The PDK used here is ASAP7 with modified .lib files: the timing, capacitance and power values were changed, while the .lef, .gds and wire RC files are unchanged. All results below are for the modified .lib, and differ from what the original PDK gives.

`src/rtl/uart_prog_loader.sv`:
```
// Boot loader: packs UART bytes into little-endian words, writes them to imem, then releases the CPU.
// Optional trailing XOR checksum byte when LOADER_CHECKSUM_EN is defined.
module uart_prog_loader #(
    parameter int unsigned NUM_WORDS  = 64,
    parameter int unsigned ADDR_WIDTH = 6
) (
    input  logic                  clk,
    input  logic                  rst,
    input  logic                  rx_valid,
    input  logic [7:0]            rx_data,
    output logic                  imem_we,
    output logic [ADDR_WIDTH-1:0] imem_addr,
    output logic [31:0]           imem_wdata,
    output logic                  cpu_rst,
    output logic                  load_done,
    output logic                  load_error
);

    localparam logic [ADDR_WIDTH-1:0] LastAddr = ADDR_WIDTH'(NUM_WORDS - 1);

`ifdef LOADER_CHECKSUM_EN
    typedef enum logic [1:0] {StRecv, StWrite, StCheck, StDone} state_e;
`else
    typedef enum logic [1:0] {StRecv, StWrite, StDone} state_e;
`endif

    state_e                state_q, state_d;
    logic [1:0]            byte_idx_q, byte_idx_d;
    logic [ADDR_WIDTH-1:0] addr_q, addr_d;
    logic [31:0]           wdata_q, wdata_d;
`ifdef LOADER_CHECKSUM_EN
    logic [7:0]            csum_q, csum_d;
    logic                  err_q, err_d;
`endif

    always_ff @(posedge clk) begin
        if (rst) begin
            state_q    <= StRecv;
            byte_idx_q <= 2'd0;
            addr_q     <= '0;
            wdata_q    <= 32'd0;
`ifdef LOADER_CHECKSUM_EN
            csum_q     <= 8'd0;
            err_q      <= 1'b0;
`endif
        end else begin
            state_q    <= state_d;
            byte_idx_q <= byte_idx_d;
            addr_q     <= addr_d;
            wdata_q    <= wdata_d;
`ifdef LOADER_CHECKSUM_EN
            csum_q     <= csum_d;
            err_q      <= err_d;
`endif
        end
    end

    always_comb begin
        state_d    = state_q;
        byte_idx_d = byte_idx_q;
        addr_d     = addr_q;
        wdata_d    = wdata_q;
`ifdef LOADER_CHECKSUM_EN
        csum_d     = csum_q;
        err_d      = err_q;
`endif
        case (state_q)
            StRecv: begin
                if (rx_valid) begin
                    wdata_d[8*byte_idx_q +: 8] = rx_data;
                    byte_idx_d                 = byte_idx_q + 2'd1;
`ifdef LOADER_CHECKSUM_EN
                    csum_d                     = csum_q ^ rx_data;
`endif
                    if (byte_idx_q == 2'd3) begin
                        state_d = StWrite;
                    end
                end
            end
            StWrite: begin
                if (addr_q == LastAddr) begin
`ifdef LOADER_CHECKSUM_EN
                    // A byte arriving during the final write is already the checksum.
                    state_d = StCheck;
                    if (rx_valid) begin
                        if (rx_data == csum_q) begin
                            state_d = StDone;
                        end else begin
                            err_d = 1'b1;
                        end
                    end
`else
                    state_d = StDone;
`endif
                end else begin
                    addr_d  = addr_q + 1'b1;
                    state_d = StRecv;
                    // Lane-0 update commits on the same edge as the write, so the write keeps the old word.
                    if (rx_valid) begin
                        wdata_d[7:0] = rx_data;
                        byte_idx_d   = 2'd1;
`ifdef LOADER_CHECKSUM_EN
                        csum_d       = csum_q ^ rx_data;
`endif
                    end
                end
            end
`ifdef LOADER_CHECKSUM_EN
            StCheck: begin
                if (rx_valid && !err_q) begin
                    if (rx_data == csum_q) begin
                        state_d = StDone;
                    end else begin
                        err_d = 1'b1;
                    end
                end
            end
`endif
            default: ;
        endcase
    end

    assign imem_we    = (state_q == StWrite);
    assign imem_addr  = addr_q;
    assign imem_wdata = wdata_q;
    assign cpu_rst    = (state_q != StDone);
    assign load_done  = (state_q == StDone);
`ifdef LOADER_CHECKSUM_EN
    assign load_error = err_q;
`else
    assign load_error = 1'b0;
`endif

endmodule
```
`config.mk`:
```
export PLATFORM = asap7
export DESIGN_NAME = uart_prog_loader
export DESIGN_NICKNAME = d
export VERILOG_FILES = /design/src/rtl/uart_prog_loader.sv
export SDC_FILE = /design/constraint.sdc
export NUM_CORES = 1
export LEC_CHECK = 0
export BUFFER_PORTS_ARGS = -buffer_cell BUFx2_ASAP7_75t_R
export CAP_MARGIN = 20
export CORE_MARGIN = 2
export CORE_UTILIZATION = 40
export CORNER = TC
export DETAILED_ROUTE_END_ITERATION = 10
export GPL_TIMING_DRIVEN = 0
export SYNTH_ARGS = -nofsm -noshare
export SYNTH_HDL_FRONTEND = slang
export SYNTH_SLANG_ARGS = --single-unit
export TC_NLDM_LIB_FILES = /design/modified/asap7sc7p5t_AO_RVT_TT_nldm_211120.lib /design/modified/asap7sc7p5t_INVBUF_RVT_TT_nldm_220122.lib /design/modified/asap7sc7p5t_OA_RVT_TT_nldm_211120.lib /design/modified/asap7sc7p5t_SIMPLE_RVT_TT_nldm_211120.lib /design/modified/asap7sc7p5t_SEQ_RVT_TT_nldm_220123.lib
```
`constraint.sdc`:
```
# times in ps, capacitances in fF
create_clock -name clk -period 316 [get_ports clk]
set_input_delay 15.8 -clock clk [delete_from_list [all_inputs] [get_ports clk]]
set_output_delay 15.8 -clock clk [all_outputs]
set_load 1 [all_outputs]
```
`asap7_excerpts/config.mk`:
```
# From asap7/config.mk (excerpt)
# The design's config.mk overrides what is set with ?=.
export DONT_USE_CELLS          = *x1p*_ASAP7* *xp*_ASAP7*
export DONT_USE_CELLS          += SDF* ICG*
export MIN_ROUTING_LAYER       ?= M2
export MIN_CLK_ROUTING_LAYER   ?= M4
export MAX_ROUTING_LAYER       ?= M7
```
`asap7_excerpts/tech.lef`:
```
# From asap7/lef/asap7_tech_1x_201209.lef (excerpt)
LAYER M2
  TYPE ROUTING ;
  DIRECTION HORIZONTAL ;
  WIDTH 0.018 ;
  PITCH 0.045 0.036 ;
END M2
LAYER M3
  TYPE ROUTING ;
  DIRECTION VERTICAL ;
  PITCH 0.036 ;
  WIDTH 0.018 ;
END M3
LAYER M4
  TYPE ROUTING ;
  DIRECTION HORIZONTAL ;
  PITCH 0.048 ;
  WIDTH 0.024 ;
END M4
LAYER M5
  TYPE ROUTING ;
  DIRECTION VERTICAL ;
  PITCH 0.048 ;
  WIDTH 0.024 ;
END M5
LAYER M6
  TYPE ROUTING ;
  DIRECTION HORIZONTAL ;
  PITCH 0.064 ;
  WIDTH 0.032 ;
END M6
LAYER M7
  TYPE ROUTING ;
  DIRECTION VERTICAL ;
  PITCH 0.064 ;
  WIDTH 0.032 ;
  TYPE ROUTING ;
  DIRECTION VERTICAL ;
END M7
# From asap7/lef/asap7sc7p5t_28_R_1x_220121a.lef (excerpt)
SITE asap7sc7p5t
  CLASS CORE ;
  SIZE 0.054 BY 0.270 ;
END asap7sc7p5t
```
`asap7_excerpts/setRC.tcl`:
```
# From asap7/setRC.tcl (excerpt)
# Resistance in kohm and capacitance in fF, per um of wire. Final timing uses extracted values instead.
set_layer_rc -layer M2 -resistance 4.62311E-02 -capacitance 1.84542E-01
set_layer_rc -layer M3 -resistance 3.63251E-02 -capacitance 1.53955E-01
set_layer_rc -layer M4 -resistance 2.03083E-02 -capacitance 1.89434E-01
set_layer_rc -layer M5 -resistance 1.93005E-02 -capacitance 1.71593E-01
set_layer_rc -layer M6 -resistance 1.18619E-02 -capacitance 1.76146E-01
set_layer_rc -layer M7 -resistance 1.25311E-02 -capacitance 1.47030E-01
set_wire_rc -signal -resistance 3.23151E-02 -capacitance 1.73323E-01
set_wire_rc -clock -resistance 5.13971E-02 -capacitance 1.44549E-01
```
`asap7_excerpts/modified/cells.lib`:
```
/* modified .lib: these are not the original PDK's values */
/* Excerpt of the modified library that the flow read. Cells: for some kinds of gate, the type with
   the most total area after synthesis (run 1). It also covers part of the worst setup path after
   layout (run 1). Some of that path's arcs have their delay table, with only the index points near
   the path's slews and loads. The other tables are samples, cut to their first index points. All
   files have the units and conditions of the first. Everything else is left out. */
/* /design/modified/asap7sc7p5t_AO_RVT_TT_nldm_211120.lib (modified) */
library (asap7sc7p5t_AO_RVT_TT_nldm_211120) {
  delay_model : table_lookup;
  capacitive_load_unit (1,ff);
  leakage_power_unit : "1pW";
  time_unit : "1ps";
  voltage_unit : "1V";
  nom_voltage : 0.7;
  lu_table_template (delay_template_7x7_x1) {
    variable_1 : input_net_transition;
    variable_2 : total_output_net_capacitance;
  }
  cell (AO21x1_ASAP7_75t_R) {
    area : 0.08748;
    leakage_power () {
      value : 163.8;
    }
    pin (Y) {
      direction : output;
      function : "(A1 * A2) + (B)";
      timing () {
        related_pin : "A1";
        timing_sense : positive_unate;
        timing_type : combinational;
        cell_rise (delay_template_7x7_x1) {
          index_1 ("40, 80, 160");
          index_2 ("0.72, 1.44");
          values ( \
            "25.0643, 28.6946", \
            "29.8837, 33.6228", \
            "36.5611, 40.4956" \
          );
        }
      }
    }
    pin (A1) {
      direction : input;
      capacitance : 0.366977;
    }
    pin (A2) {
      direction : input;
      capacitance : 0.376213;
    }
    pin (B) {
      direction : input;
      capacitance : 0.376686;
    }
  }
}
/* /design/modified/asap7sc7p5t_INVBUF_RVT_TT_nldm_220122.lib (modified) */
library (asap7sc7p5t_INVBUF_RVT_TT_nldm_211120) {
  lu_table_template (delay_template_7x7_x1) {
    variable_1 : input_net_transition;
    variable_2 : total_output_net_capacitance;
  }
  power_lut_template (power_template_7x7_x1) {
    variable_1 : input_transition_time;
    variable_2 : total_output_net_capacitance;
  }
  cell (BUFx2_ASAP7_75t_R) {
    area : 0.0729;
    leakage_power () {
      value : 255.117;
    }
    pin (Y) {
      direction : output;
      function : "A";
      internal_power () {
        related_pin : "A";
        rise_power (power_template_7x7_x1) {
          index_1 ("5, 10");
          index_2 ("1.44, 2.88");
          values ( \
            "0.147724, 0.154788", \
            "0.144626, 0.151104" \
          );
        }
      }
    }
    pin (A) {
      direction : input;
      capacitance : 0.502222;
    }
  }
  cell (BUFx3_ASAP7_75t_R) {
    area : 0.08748;
    pin (Y) {
      direction : output;
      function : "A";
      timing () {
        related_pin : "A";
        timing_sense : positive_unate;
        timing_type : combinational;
        cell_rise (delay_template_7x7_x1) {
          index_1 ("5, 10, 20, 40");
          index_2 ("1.44, 2.88");
          values ( \
            "14.5691, 16.8558", \
            "16.2526, 18.5279", \
            "19.3793, 21.6321", \
            "24.3457, 26.6655" \
          );
        }
      }
    }
    pin (A) {
      direction : input;
      capacitance : 0.591815;
    }
  }
  cell (INVx1_ASAP7_75t_R) {
    area : 0.04374;
    leakage_power () {
      value : 120.735;
    }
    pin (Y) {
      direction : output;
      function : "!A";
      timing () {
        related_pin : "A";
        timing_sense : negative_unate;
        timing_type : combinational;
        cell_rise (delay_template_7x7_x1) {
          index_1 ("5, 10, 20");
          index_2 ("0.72, 1.44");
          values ( \
            "6.56179, 9.34919", \
            "8.26439, 11.0351", \
            "11.0135, 14.5052" \
          );
        }
      }
    }
    pin (A) {
      direction : input;
      capacitance : 0.458747;
    }
  }
}
/* /design/modified/asap7sc7p5t_OA_RVT_TT_nldm_211120.lib (modified) */
library (asap7sc7p5t_OA_RVT_TT_nldm_211120) {
  lu_table_template (delay_template_7x7_x1) {
    variable_1 : input_net_transition;
    variable_2 : total_output_net_capacitance;
  }
  power_lut_template (power_template_7x7_x1) {
    variable_1 : input_transition_time;
    variable_2 : total_output_net_capacitance;
  }
  cell (OA211x2_ASAP7_75t_R) {
    area : 0.11664;
    leakage_power () {
      value : 191.72;
    }
    pin (Y) {
      direction : output;
      function : "(A1 * B * C) + (A2 * B * C)";
      timing () {
        related_pin : "A1";
        timing_sense : positive_unate;
        timing_type : combinational;
        cell_rise (delay_template_7x7_x1) {
          index_1 ("5, 10");
          index_2 ("1.44, 2.88, 5.76");
          values ( \
            "27.0912, 31.4026, 38.601", \
            "28.5422, 32.859, 40.0488" \
          );
        }
      }
      internal_power () {
        related_pin : "C";
        when : "(!A1 * A2 * B)";
        rise_power (power_template_7x7_x1) {
          index_1 ("5, 10");
          index_2 ("1.44, 2.88, 5.76");
          values ( \
            "0.135014, 0.139449, 0.145115", \
            "0.1336, 0.138134, 0.14419" \
          );
        }
      }
    }
    pin (A1) {
      direction : input;
      capacitance : 0.361188;
    }
    pin (A2) {
      direction : input;
      capacitance : 0.382512;
    }
    pin (B) {
      direction : input;
      capacitance : 0.291421;
    }
    pin (C) {
      direction : input;
      capacitance : 0.299296;
    }
  }
}
/* /design/modified/asap7sc7p5t_SIMPLE_RVT_TT_nldm_211120.lib (modified) */
library (asap7sc7p5t_SIMPLE_RVT_TT_nldm_211120) {
  lu_table_template (delay_template_7x7_x1) {
    variable_1 : input_net_transition;
    variable_2 : total_output_net_capacitance;
  }
  cell (AND4x1_ASAP7_75t_R) {
    area : 0.10206;
    leakage_power () {
      value : 130.821;
    }
    pin (Y) {
      direction : output;
      function : "(A * B * C * D)";
      timing () {
        related_pin : "A";
        timing_sense : positive_unate;
        timing_type : combinational;
        cell_rise (delay_template_7x7_x1) {
          index_1 ("5, 10, 20");
          index_2 ("0.72, 1.44, 2.88");
          values ( \
            "40.1526, 46.4418, 57.0844", \
            "41.8736, 48.2165, 58.7807", \
            "45.8576, 52.1401, 62.7465" \
          );
        }
      }
    }
    pin (A) {
      direction : input;
      capacitance : 0.600566;
    }
    pin (B) {
      direction : input;
      capacitance : 0.558046;
    }
    pin (C) {
      direction : input;
      capacitance : 0.554797;
    }
    pin (D) {
      direction : input;
      capacitance : 0.573457;
    }
  }
  cell (NAND2x1_ASAP7_75t_R) {
    area : 0.08748;
    leakage_power () {
      value : 119.519;
    }
    pin (Y) {
      direction : output;
      function : "(!A) + (!B)";
    }
    pin (A) {
      direction : input;
      capacitance : 1.00008;
    }
    pin (B) {
      direction : input;
      capacitance : 1.00023;
    }
  }
  cell (NAND2x2_ASAP7_75t_R) {
    area : 0.1458;
    pin (Y) {
      direction : output;
      function : "(!A) + (!B)";
      timing () {
        related_pin : "B";
        timing_sense : negative_unate;
        timing_type : combinational;
        cell_rise (delay_template_7x7_x1) {
          index_1 ("10, 20, 40");
          index_2 ("1.44, 2.88, 5.76");
          values ( \
            "15.1336, 19.6182, 28.2569", \
            "19.7727, 24.8714, 33.5181", \
            "26.4384, 33.2902, 44.2207" \
          );
        }
      }
    }
    pin (A) {
      direction : input;
      capacitance : 1.94127;
    }
    pin (B) {
      direction : input;
      capacitance : 2.05992;
    }
  }
  cell (NOR2x1_ASAP7_75t_R) {
    area : 0.08748;
    leakage_power () {
      value : 185.462;
    }
    pin (Y) {
      direction : output;
      function : "(!A * !B)";
      timing () {
        related_pin : "A";
        timing_sense : negative_unate;
        timing_type : combinational;
        cell_rise (delay_template_7x7_x1) {
          index_1 ("5, 10, 20");
          index_2 ("0.72, 1.44");
          values ( \
            "15.1937, 19.7867", \
            "17.6552, 22.2845", \
            "21.5634, 26.7146" \
          );
        }
      }
    }
    pin (A) {
      direction : input;
      capacitance : 0.801088;
    }
    pin (B) {
      direction : input;
      capacitance : 0.813744;
    }
  }
  cell (OR3x1_ASAP7_75t_R) {
    area : 0.08748;
    leakage_power () {
      value : 133.362;
    }
    pin (Y) {
      direction : output;
      function : "(A) + (B) + (C)";
    }
    pin (A) {
      direction : input;
      capacitance : 0.485037;
    }
    pin (B) {
      direction : input;
      capacitance : 0.453511;
    }
    pin (C) {
      direction : input;
      capacitance : 0.453745;
    }
  }
  cell (OR4x1_ASAP7_75t_R) {
    area : 0.10206;
    pin (Y) {
      direction : output;
      function : "(A) + (B) + (C) + (D)";
      timing () {
        related_pin : "C";
        timing_sense : positive_unate;
        timing_type : combinational;
        cell_fall (delay_template_7x7_x1) {
          index_1 ("20, 40, 80");
          index_2 ("0.72, 1.44, 2.88, 5.76");
          values ( \
            "40.9959, 45.2861, 52.2044, 63.8019", \
            "45.0471, 49.3235, 56.2306, 67.8049", \
            "51.3499, 55.8174, 62.9941, 74.8424" \
          );
        }
      }
    }
    pin (A) {
      direction : input;
      capacitance : 0.488864;
    }
    pin (B) {
      direction : input;
      capacitance : 0.452521;
    }
    pin (C) {
      direction : input;
      capacitance : 0.449177;
    }
    pin (D) {
      direction : input;
      capacitance : 0.46513;
    }
  }
  cell (TIELOx1_ASAP7_75t_R) {
    area : 0.04374;
    leakage_power () {
      value : 2.03638;
    }
    pin (L) {
      direction : output;
      function : "0";
    }
  }
  cell (XOR2x2_ASAP7_75t_R) {
    area : 0.16038;
    leakage_power () {
      value : 423.552;
    }
    pin (Y) {
      direction : output;
      function : "(A * !B) + (!A * B)";
      timing () {
        related_pin : "A";
        timing_sense : positive_unate;
        timing_type : combinational;
        when : "!B";
        cell_rise (delay_template_7x7_x1) {
          index_1 ("5, 10");
          index_2 ("1.44, 2.88");
          values ( \
            "27.7728, 32.4829", \
            "29.2272, 33.9341" \
          );
        }
      }
    }
    pin (A) {
      direction : input;
      capacitance : 0.73667;
    }
    pin (B) {
      direction : input;
      capacitance : 0.777625;
    }
  }
}
/* /design/modified/asap7sc7p5t_SEQ_RVT_TT_nldm_220123.lib (modified) */
library (asap7sc7p5t_SEQ_RVT_TT_nldm_220123) {
  lu_table_template (delay_template_7x7) {
    variable_1 : input_net_transition;
    variable_2 : total_output_net_capacitance;
  }
  power_lut_template (passive_power_template_7x1) {
    variable_1 : input_transition_time;
  }
  cell (DFFHQNx1_ASAP7_75t_R) {
    area : 0.2916;
    leakage_power () {
      value : 346.903;
    }
    pin (QN) {
      direction : output;
      function : "IQN";
      timing () {
        related_pin : "CLK";
        timing_sense : non_unate;
        timing_type : rising_edge;
        cell_fall (delay_template_7x7) {
          index_1 ("20, 40");
          index_2 ("2.88, 5.76");
          values ( \
            "62.0357, 74.0926", \
            "67.4946, 79.5536" \
          );
        }
      }
    }
    pin (CLK) {
      direction : input;
      capacitance : 0.408273;
      internal_power () {
        when : "(!D * !QN)";
        fall_power (passive_power_template_7x1) {
          index_1 ("5, 10");
          values ( \
            "0.56236, 0.558997" \
          );
        }
      }
    }
    pin (D) {
      direction : input;
      capacitance : 0.480587;
    }
    ff (IQN,IQNN) {
      clocked_on : "CLK";
      next_state : "!D";
    }
  }
}
```
Results with the modified .lib:
* Yosys cells after proc, flatten, opt, wreduce, memory -nomap -nowiden *
Cells that the tools add are included.
Widths: inputs -> output; s select.

storage, ports and cells
  bits in registers = 42
  bits in latches = 0
  bits in writable memories = 0
  bits in read-only memories = 0
  bits of input ports = 11
  output and inout port bits = 42
  word-level logic and storage cells = 39
  memories = 0

cells by class
  add/sub/neg operators = 3
  multipliers = 0
  divide/modulo/power cells = 0
  order comparisons = 0
  equal/unequal tests = 9
  shift operators = 2
  muxes and demuxes = 13
  bitwise operators = 1
  reductions and logical operators = 6

operator list
  operator                 count
  $neg 5->34               1
  $shift 8x34->32 const A  1
  $shiftx 8x34->32         1
  $bwmux 32                1
  $mux 8                   3
  $pmux 8 s2               1
  $mux 2                   6
  $ne 2x2->1 const B       5
  $pmux 2 s2               2
  $add 6x1->6 const B      1
  $eq 6x6->1 const B       1
  $eq 2x2->1 const B       2
  $reduce_and 2->1         2
  $reduce_and 4->1         1
  $reduce_and 3->1         1
  $add 2x1->2 const B      1
  $eq 2x1->1 const B       1
  $logic_not 2->1          1
  $reduce_bool 2->1        1
  $not 1->1                1

* Longest topological paths before layout *
Gate-level depths: netlist (run 1).

  word-level depth = 5
  mapped depth = 8
  mapped depth without buffers = 4

* Worst setup path before layout (run 1) *
OpenSTA, ideal clock, no wires.

  kind = register to register
  from = register addr_q[3], in the netlist imem_addr[3]
  to = register addr_q[2], in the netlist imem_addr[2]
  library setup time = 20.4 ps
  arrival = 231.3 ps
  data required time = 295.6 ps
  path slack = 64.3 ps
  cell stages (with the launch flop) = 6
  path buffers = 1
  clock period less this slack = 251.7 ps
  cell sequence = DFFHQNx1 OR4x1 OA211x2 BUFx3 NAND2x1 AND3x2

between the ends
  word-level cells in the longest chain between the ends = 3

RTL lines
  what                        line  RTL
  from (decl)                 29    logic [ADDR_WIDTH-1:0] addr_q, addr_d;
  from (signal assigned)      49    addr_q <= addr_d;
  $eq 6x6->1                  81    if (addr_q == LastAddr) begin
  $not 1->1 (no line)         --
  $reduce_and 2->1 (no line)  --

No other way between the ends.
A chain may end at the register's enable or synchronous reset.

* Worst setup path after layout (run 1) *
  from = register addr_q[3], in the netlist imem_addr[3]
  to = register wdata_q[7], in the netlist imem_wdata[7]

between the ends
  word-level cells in the longest chain between the ends = 3

RTL lines
  what                        line  RTL
  $eq 6x6->1                  81
  $ne 2x2->1 (no line)        --
  $reduce_and 4->1 (no line)  --
  to (signal assigned)        50    wdata_q <= wdata_d;
  to (decl)                   30    logic [31:0] wdata_q, wdata_d;

No other way between the ends.

* Use of the excerpt's cells after synthesis (run 1) *
cells by type
  cell type         count  area of all instances (µm²)
  DFFHQNx1          42     12.247
  OA211x2           27     3.149
  BUFx2             37     2.697
  NAND2x1           29     2.537
  INVx1             45     1.968
  NOR2x1            13     1.137
  AO21x1            12     1.050
  BUFx3             11     0.962
  AND4x1            9      0.919
  OR3x1             5      0.437
  OR4x1             3      0.306
  XOR2x2            1      0.160
  NAND2x2           1      0.146
  TIELOx1           1      0.044
  other types (11)  21     2.406
  all cells         257    30.166

* Worst setup path after layout (run 1), arc by arc *
Loads are pin plus wire capacitance. Wire resistance can move a delay away from a plain table lookup.

launch
  kind = register to register
  clock arrival at the launching flip-flop = 47.5 ps

arcs
  cell type  pins       transitions   input wire delay (ps)  input transition (ps)  fanout  load capacitance (fF)  arc delay (ps)  arrival at the output (ps)
  DFFHQNx1   CLK -> QN  rise -> fall  0.0                    30.3                   4       2.99                   65.2            112.7
  OR4x1      C -> Y     fall -> fall  0.4                    35.1                   7       4.53                   61.4            174.5
  OR4x1      C -> Y     fall -> fall  0.9                    44.3                   1       1.38                   49.6            225.0
  BUFx6f     A -> Y     fall -> fall  0.1                    20.0                   9       7.65                   22.8            247.9
  NAND2x2    B -> Y     fall -> rise  1.5                    14.6                   8       4.04                   25.4            274.8
  AO21x1     A1 -> Y    rise -> rise  0.2                    41.2                   1       0.65                   24.9            299.9
  BUFx3      A -> Y     rise -> rise  0.0                    11.8                   1       0.54                   15.4            315.3

end of the path
  arrival = 315.4 ps
  data required time = 353.2 ps
  path slack = 37.8 ps

Results with the modified .lib:
==> metrics.md, run 1 <==
| Metric | Value |
|---|---|
| Drt initial violations | 85 |
| Diode count | 0 |
| Pleak | 60.59 nW |
| Core ar. | 71.86 um2 |
| Worst-skew pair later-pin latency | 48 ps |
| Dominant synthesized flop cell | DFFHQNx1 |
| Setup WS post-layout | 37.79 ps |
| CTS clock-pin slew for the worst setup and hold paths | 30 ps |
| Number of synthesized register bits | 42 |
| Clk buf depth | 2 |
| Worst endpoint required time | 353 ps |
| Maxcap violations | 0 |
| DIE AREA | 160.9 um2 |
| Vias | 2049 |
| Layout fillers | 426 |
| Setup WS pre-CTS | 45.55 ps |
| Worst Skew | 4.464 ps |
| Most frequent cell after synthesis | INVx1 |
| Syn avg cell area | 0.1174 um2 |
| Hold_buf cts | 0 |
| RSZ-0062 raised after global routing | no |
| FP Rows | 31 |
| Final setup vio count | 0 |
| Arrival @ worst endpoint | 315 ps |
| Share of layout cells above drive strength 1 | 46.65% |
| Initial Util | 41.98% |
| Area leader, netlist | DFFHQNx1 |
| Total gr overflow | 0 |
| Min cycle time layout | 278.2 ps |
| Post-synthesis async set-or-reset flop share | 0% |
| Clk root buf | BUFx2 |
| Fmax | 3594 MHz |
| Sequential Area | 12.25 um2 |
| Sequential power share | 60.1% |
| Comb power frac | 16.5% |
| Setup TNS | 0 ps |
| Yosys cell types | 25 |
| Layout Nets | 325 |
| DRT Pass-1 Iters | 4 |
| Vias in the first global route | 1929 |
| CP Launch Point | imem_addr[3]$_SDFFE_PP0P_ |
| Die X | 12.68 um |
| # Post-CTS Setup Buffers | 0 |
| R2R depth | 6 |
| Placed Cells | 369 |
| Mapped Cells | 257 |
| Largest cells by area after synthesis | DFFHQNx1 41%, OA211x2 10%, BUFx2 8.9%, NAND2x1 8.4%, INVx1 6.5% |
| RR Endpoint | imem_wdata[7]$_SDFFE_PP0P_ |
| Largest net degree at the start of global routing | 12 |
| WL final | 588 um |
| Wire length of the first global-routing pass | 939 um |
| Worst-path fanout max | 9 |
| FF-to-FF setup slack | 38 ps |
| P per Cell Area | 7734 nW/um2 |
| CP Launch Type | flip-flop |
| Ys Warns | 1 |
| Post-synth top cells | 45 x INVx1, 42 x DFFHQNx1, 37 x BUFx2 |
| Post-CTS Resized | 0 |
| Pint | 0.2123 mW |
| Clock sink total | 42 |
| Register area share after synthesis | 40.60% |
| # port buffers | 50 |
| WL/cell | 1.568 um |
| Finished Layout Cells | 375 |
| DRC Markers | 0 |
| Clock share of power | 23.4% |
| Fin crit share | 88.04% |
| Hold WC Path Type | in2reg |
| CP endpoint kind | flip-flop |
| TritonCTS clock tree | done |
| DP Wirelength | 467.7 um |
| Status | finished clean |
| Post-DRT Antenna Nets | 0 |
| Kind of critical path | reg2reg |
| Pins Over Slew Limit | 0 |
| Total track usage | 4.488% |
| Switch Pwr | 0.06729 mW |
| Vias per cell | 5.464 |
| Synth Cell Area | 30.17 um2 |
| Slew @ Worst Pin | 51.10 ps |
| Worst R2R Start | imem_addr[3]$_SDFFE_PP0P_ |
| Top cell type's share of synthesized area | 40.60% |
| Worst vdd ir | 2.153 mV |
| Relative slew slack | 84.03% |
| CTS buffer count | 5 |
| Multi-input gate area | 11.43 um2 |
| Synthesized Nets | 268 |
| GP Congestion | 0.5380 |
| Area growth from synthesis to layout | 19.86% |
| H-tree lvl count | 2 |
| Switching Fraction | 24.06% |
| Worst Setup EP | imem_wdata[7]$_SDFFE_PP0P_ |
| Hold Vio Cnt, Final | 0 |
| # IOs | 53 |
| Die Y | 12.68 um |
-- power groups by stage --
| stage | Clock (mW) | Sequential, mW | Combinational [mW] |
|---|---|---|---|
| global route | 0.0704 | 0.168 | 0.0496 |
| global placement | 0 | 0.175 | 0.0466 |
| floorplan | 0 | 0.174 | 0.0342 |
| CTS | 0.0669 | 0.168 | 0.0469 |
| detailed placement | 0 | 0.175 | 0.0467 |
| finish | 0.0655 | 0.168 | 0.0461 |
-- how the worst min path moves through the flow --
| stage | startpoint | endpoint | slack [ps] | cells after the start |
|---|---|---|---|---|
| floorplan | rx_data[0] | imem_wdata[24]$_SDFFE_PP0P_ | 53 | 2 |
| global placement | imem_addr[5]$_SDFFE_PP0P_ | imem_addr[5]$_SDFFE_PP0P_ | 55 | 1 |
| detailed placement | imem_addr[5]$_SDFFE_PP0P_ | imem_addr[5]$_SDFFE_PP0P_ | 55 | 1 |
| CTS | rst | imem_addr[5]$_SDFFE_PP0P_ | 13 | 3 |
| global route | rx_data[6] | imem_wdata[30]$_SDFFE_PP0P_ | 13 | 3 |
| finish | rst | imem_addr[5]$_SDFFE_PP0P_ | 15 | 3 |
-- state kept, by name, summed over array words and instances, names as in the netlist --
register / count
state_q: 2
byte_idx_q: 2
imem_wdata: 32
imem_addr: 6
-- worst max-delay path: stages (launching register included) --
cell and delay [ps]:
DFFHQNx1 65, OR4x1 61, OR4x1 50, BUFx6f 23, NAND2x2 25, AO21x1 25
BUFx3 15
-- through the flow --
| stage | cell area [um2] | hold WS (ps) | utilization [%] | power (mW) |
|---|---|---|---|---|
| global placement | 35.62 | 54.84 | 49.56 | 0.2215 |
| detailed placement | 35.62 | 55.08 | 49.56 | 0.2216 |
| finish | 36.16 | 14.78 | 50.31 | 0.2796 |
| global route | 36.16 | 12.99 | 50.31 | 0.2884 |
| floorplan | 30.17 | 52.63 | - | 0.2085 |
| CTS | 36.16 | 12.93 | 50.31 | 0.2819 |
-- metal layers --
metal / vias to the layer above / global-route usage, % / wire (um)
M1: 890 / - / -
M3: 90 / 8.708 / 269
M6: 0 / 0 / 0
M5: 0 / 1.900 / 31
M4: 35 / 1.561 / 37
M7: - / 0 / 0
M2: 1034 / 9.677 / 249
-- cells in the final DEF, fill, tap and decap left out, types with 4 or more instances in the layout --
cell type / synthesis / routed
OR3x1: 5 / 5
INVx1: 45 / 45
DFFHQNx1: 42 / 42
OA211x2: 27 / 27
BUFx6f: 4 / 4
AND4x1: 9 / 9
BUFx3: 11 / 11
NAND2x1: 29 / 29
BUFx2: 37 / 92
AO21x1: 12 / 12
NOR2x1: 13 / 13
-- cell type report --
class                      count  area share, %
buffer                        54          12.38
inverter                      45          5.444
sequential                    42          33.87
clock buffer                   6          1.492
tap                           62          5.000
tie                            1         0.1210
timing repair buffer          50          10.08
multi-input combinational    115          31.61
-- kinds of logic (layout without fill, tap and decap cells) --
| group | count (synthesis) | count (layout) | synth area share (%) |
|---|---|---|---|
| AO/OA/AOI/OAI | 46 | 46 | 16.48 |
| flip-flops | 42 | 42 | 40.60 |
| XOR/XNOR | 1 | 1 | 0.5317 |
| buffers and inverters | 99 | 155 | 21.36 |
| AND/OR/NAND/NOR | 68 | 68 | 20.88 |
| other | 1 | 1 | 0.1450 |
Note: power is estimated with default switching activity, not from simulation.
==> run 2: changes to the inputs <==
--- a/config.mk
+++ b/config.mk
@@ -8,10 +8,11 @@
 export BUFFER_PORTS_ARGS = -buffer_cell BUFx2_ASAP7_75t_R
 export CAP_MARGIN = 20
 export CORE_MARGIN = 2
-export CORE_UTILIZATION = 40
+export CORE_UTILIZATION = 45
 export CORNER = TC
 export DETAILED_ROUTE_END_ITERATION = 10
 export GPL_TIMING_DRIVEN = 0
+export PLACE_DENSITY = 0.69
 export SYNTH_ARGS = -nofsm -noshare
 export SYNTH_HDL_FRONTEND = slang
 export SYNTH_SLANG_ARGS = --single-unit
Results with the modified .lib:
==> metrics.md, run 2 (same netlist as run 1, synthesis figures left out) <==
| Metric | Value |
|---|---|
| Relative slew slack | 84.15% |
| Hold WC Path Type | in2reg |
| Clk buf depth | 2 |
| Arrival @ worst endpoint | 315 ps |
| Vias in the first global route | 1956 |
| Vias | 2079 |
| Total power | 0.2799 mW |
| TritonCTS clock tree | done |
| Clock share of power | 23.4% |
| DP Wirelength | 461.3 um |
| Share of layout cells above drive strength 1 | 46.65% |
| Slew @ Worst Pin | 50.73 ps |
| CP Cell Sequence | OR4x1 -> OR4x1 -> BUFx6f -> NAND2x2 -> AO21x1 -> BUFx3 |
| # IOs | 53 |
| Sequential power share | 60.1% |
| RSZ-0062 raised after global routing | no |
| Switch Pwr | 0.06754 mW |
| Total track usage | 4.895% |
| Wire length of the first global-routing pass | 945 um |
| Post-CTS Resized | 0 |
| Worst endpoint required time | 354 ps |
| Pins Over Slew Limit | 0 |
| Worst-path fanout max | 9 |
| Core ar. | 63.42 um2 |
| Maxcap violations | 0 |
| Total gr overflow | 0 |
| P per Cell Area | 7766 nW/um2 |
| Area growth from synthesis to layout | 19.48% |
| CP Launch Type | flip-flop |
| # Post-CTS Setup Buffers | 0 |
| Final setup vio count | 0 |
| Fin crit share | 87.84% |
| Setup TNS | 0 ps |
| Status | finished clean |
| WL final | 586 um |
| Comb power frac | 16.5% |
| Layout Nets | 325 |
| Most common cell after layout, fill and taps aside | BUFx2 |
| # port buffers | 50 |
| Clk root buf | BUFx2 |
| DIE AREA | 148.5 um2 |
| Hold Vio Cnt, Final | 0 |
| Vias per cell | 5.604 |
| CTS buffer count | 5 |
| Hold_buf cts | 0 |
| Largest net degree at the start of global routing | 12 |
| Commonest cells after routing, fill and taps aside | 92 x BUFx2, 45 x INVx1, 42 x DFFHQNx1 |
| CTS clock-pin slew for the worst setup and hold paths | 32 ps |
| FP Rows | 29 |
| Crit path top cell by count | OR4x1 |
| Kind of critical path | reg2reg |
| CP endpoint kind | flip-flop |
| Min cycle time layout | 277.6 ps |
| Pleak | 60.59 nW |
| Worst vdd ir | 1.926 mV |
| Max incr delay on CP | 65 ps |
| Clock sink total | 42 |
| WL/cell | 1.580 um |
| Slowest cell on crit path | DFFHQNx1 |
| GP Congestion | 0.5264 |
| Pint | 0.2123 mW |
| Fmax | 3603 MHz |
| Diode count | 0 |
| Drt initial violations | 51 |
| Hold Slack | 14.64 ps |
| H-tree lvl count | 2 |
| Worst-skew pair later-pin latency | 48 ps |
| DRC Markers | 0 |
| DRT Pass-1 Iters | 3 |
| Max reg flops | 32 |
| Die X | 12.19 um |
| Switching Fraction | 24.13% |
| Post-DRT Antenna Nets | 0 |
| Worst Skew | 3.726 ps |
| Die Y | 12.19 um |
| Initial Util | 47.56% |
==> run 2: cell counts in the layout (fill, tap and decap cells not counted) <==
No cell type changed its count.
==> run 2: power by group through the flow <==
| stage | clock, mW | sequential [mW] | combinational [mW] |
|---|---|---|---|
| 6_report | 0.0656 | 0.168 | 0.0461 |
| 5_1_grt | 0.0715 | 0.169 | 0.0493 |
| 4_1_cts | 0.0669 | 0.168 | 0.0469 |
| 3_5_place_dp | 0 | 0.175 | 0.0466 |
| 3_3_place_gp | 0 | 0.175 | 0.0465 |
| 2_1_floorplan | 0 | 0.174 | 0.0342 |
==> run 2: cell type report <==
cell class | instances | area (um2)
Multi-Input combinational cell | 115 | 11.43
Timing Repair Buffer | 50 | 3.645
Clock buffer | 6 | 0.5395
Tap cell | 58 | 1.691
Sequential cell | 42 | 12.25
Inverter | 45 | 1.968
Fill cell | 395 | 27.38
Buffer | 54 | 4.476
Tie cell | 1 | 0.04374
==> run 2: layer usage <==
layer  part of all wire [%]  global-route usage, %  wire length, um
M2                       41                  10.44              238
M3                       47                  9.475              275
M4                      6.7                  1.885               39
M5                      5.5                  2.071               32
M6                        0                      0                0
M7                        0                      0                0
==> run 2: path summary, 6_finish.rpt <==
path                                  start                          end  slack, ps  depth (start not counted)
hold / removal                   rx_data[1]  imem_wdata[17]$_SDFFE_PP0P_         15                          3
hold reg to reg   imem_addr[5]$_SDFFE_PP0P_    imem_addr[5]$_SDFFE_PP0P_         55                          1
setup reg to reg  imem_addr[3]$_SDFFE_PP0P_   imem_wdata[7]$_SDFFE_PP0P_         38                          6
setup / recovery  imem_addr[3]$_SDFFE_PP0P_   imem_wdata[7]$_SDFFE_PP0P_         38                          6
==> run 2: critical path: cells and delay by family, from the launching register on <==
family          cells  cell delay, ps
simple gates        3             137
compound gates      1              25
flops               1              65
buf+inv             2              38
==> run 2: per-stage QoR <==
stage	instances	utilization (%)	worst slack, ps	cell area, um2
global placement	365	55.98	46.43	35.50
detailed placement	365	55.98	46.76	35.50
global route	371	56.83	29.91	36.04
CTS	371	56.83	39.51	36.04
finish	371	56.83	38.44	36.04
floorplan	257	-	64.34	30.17
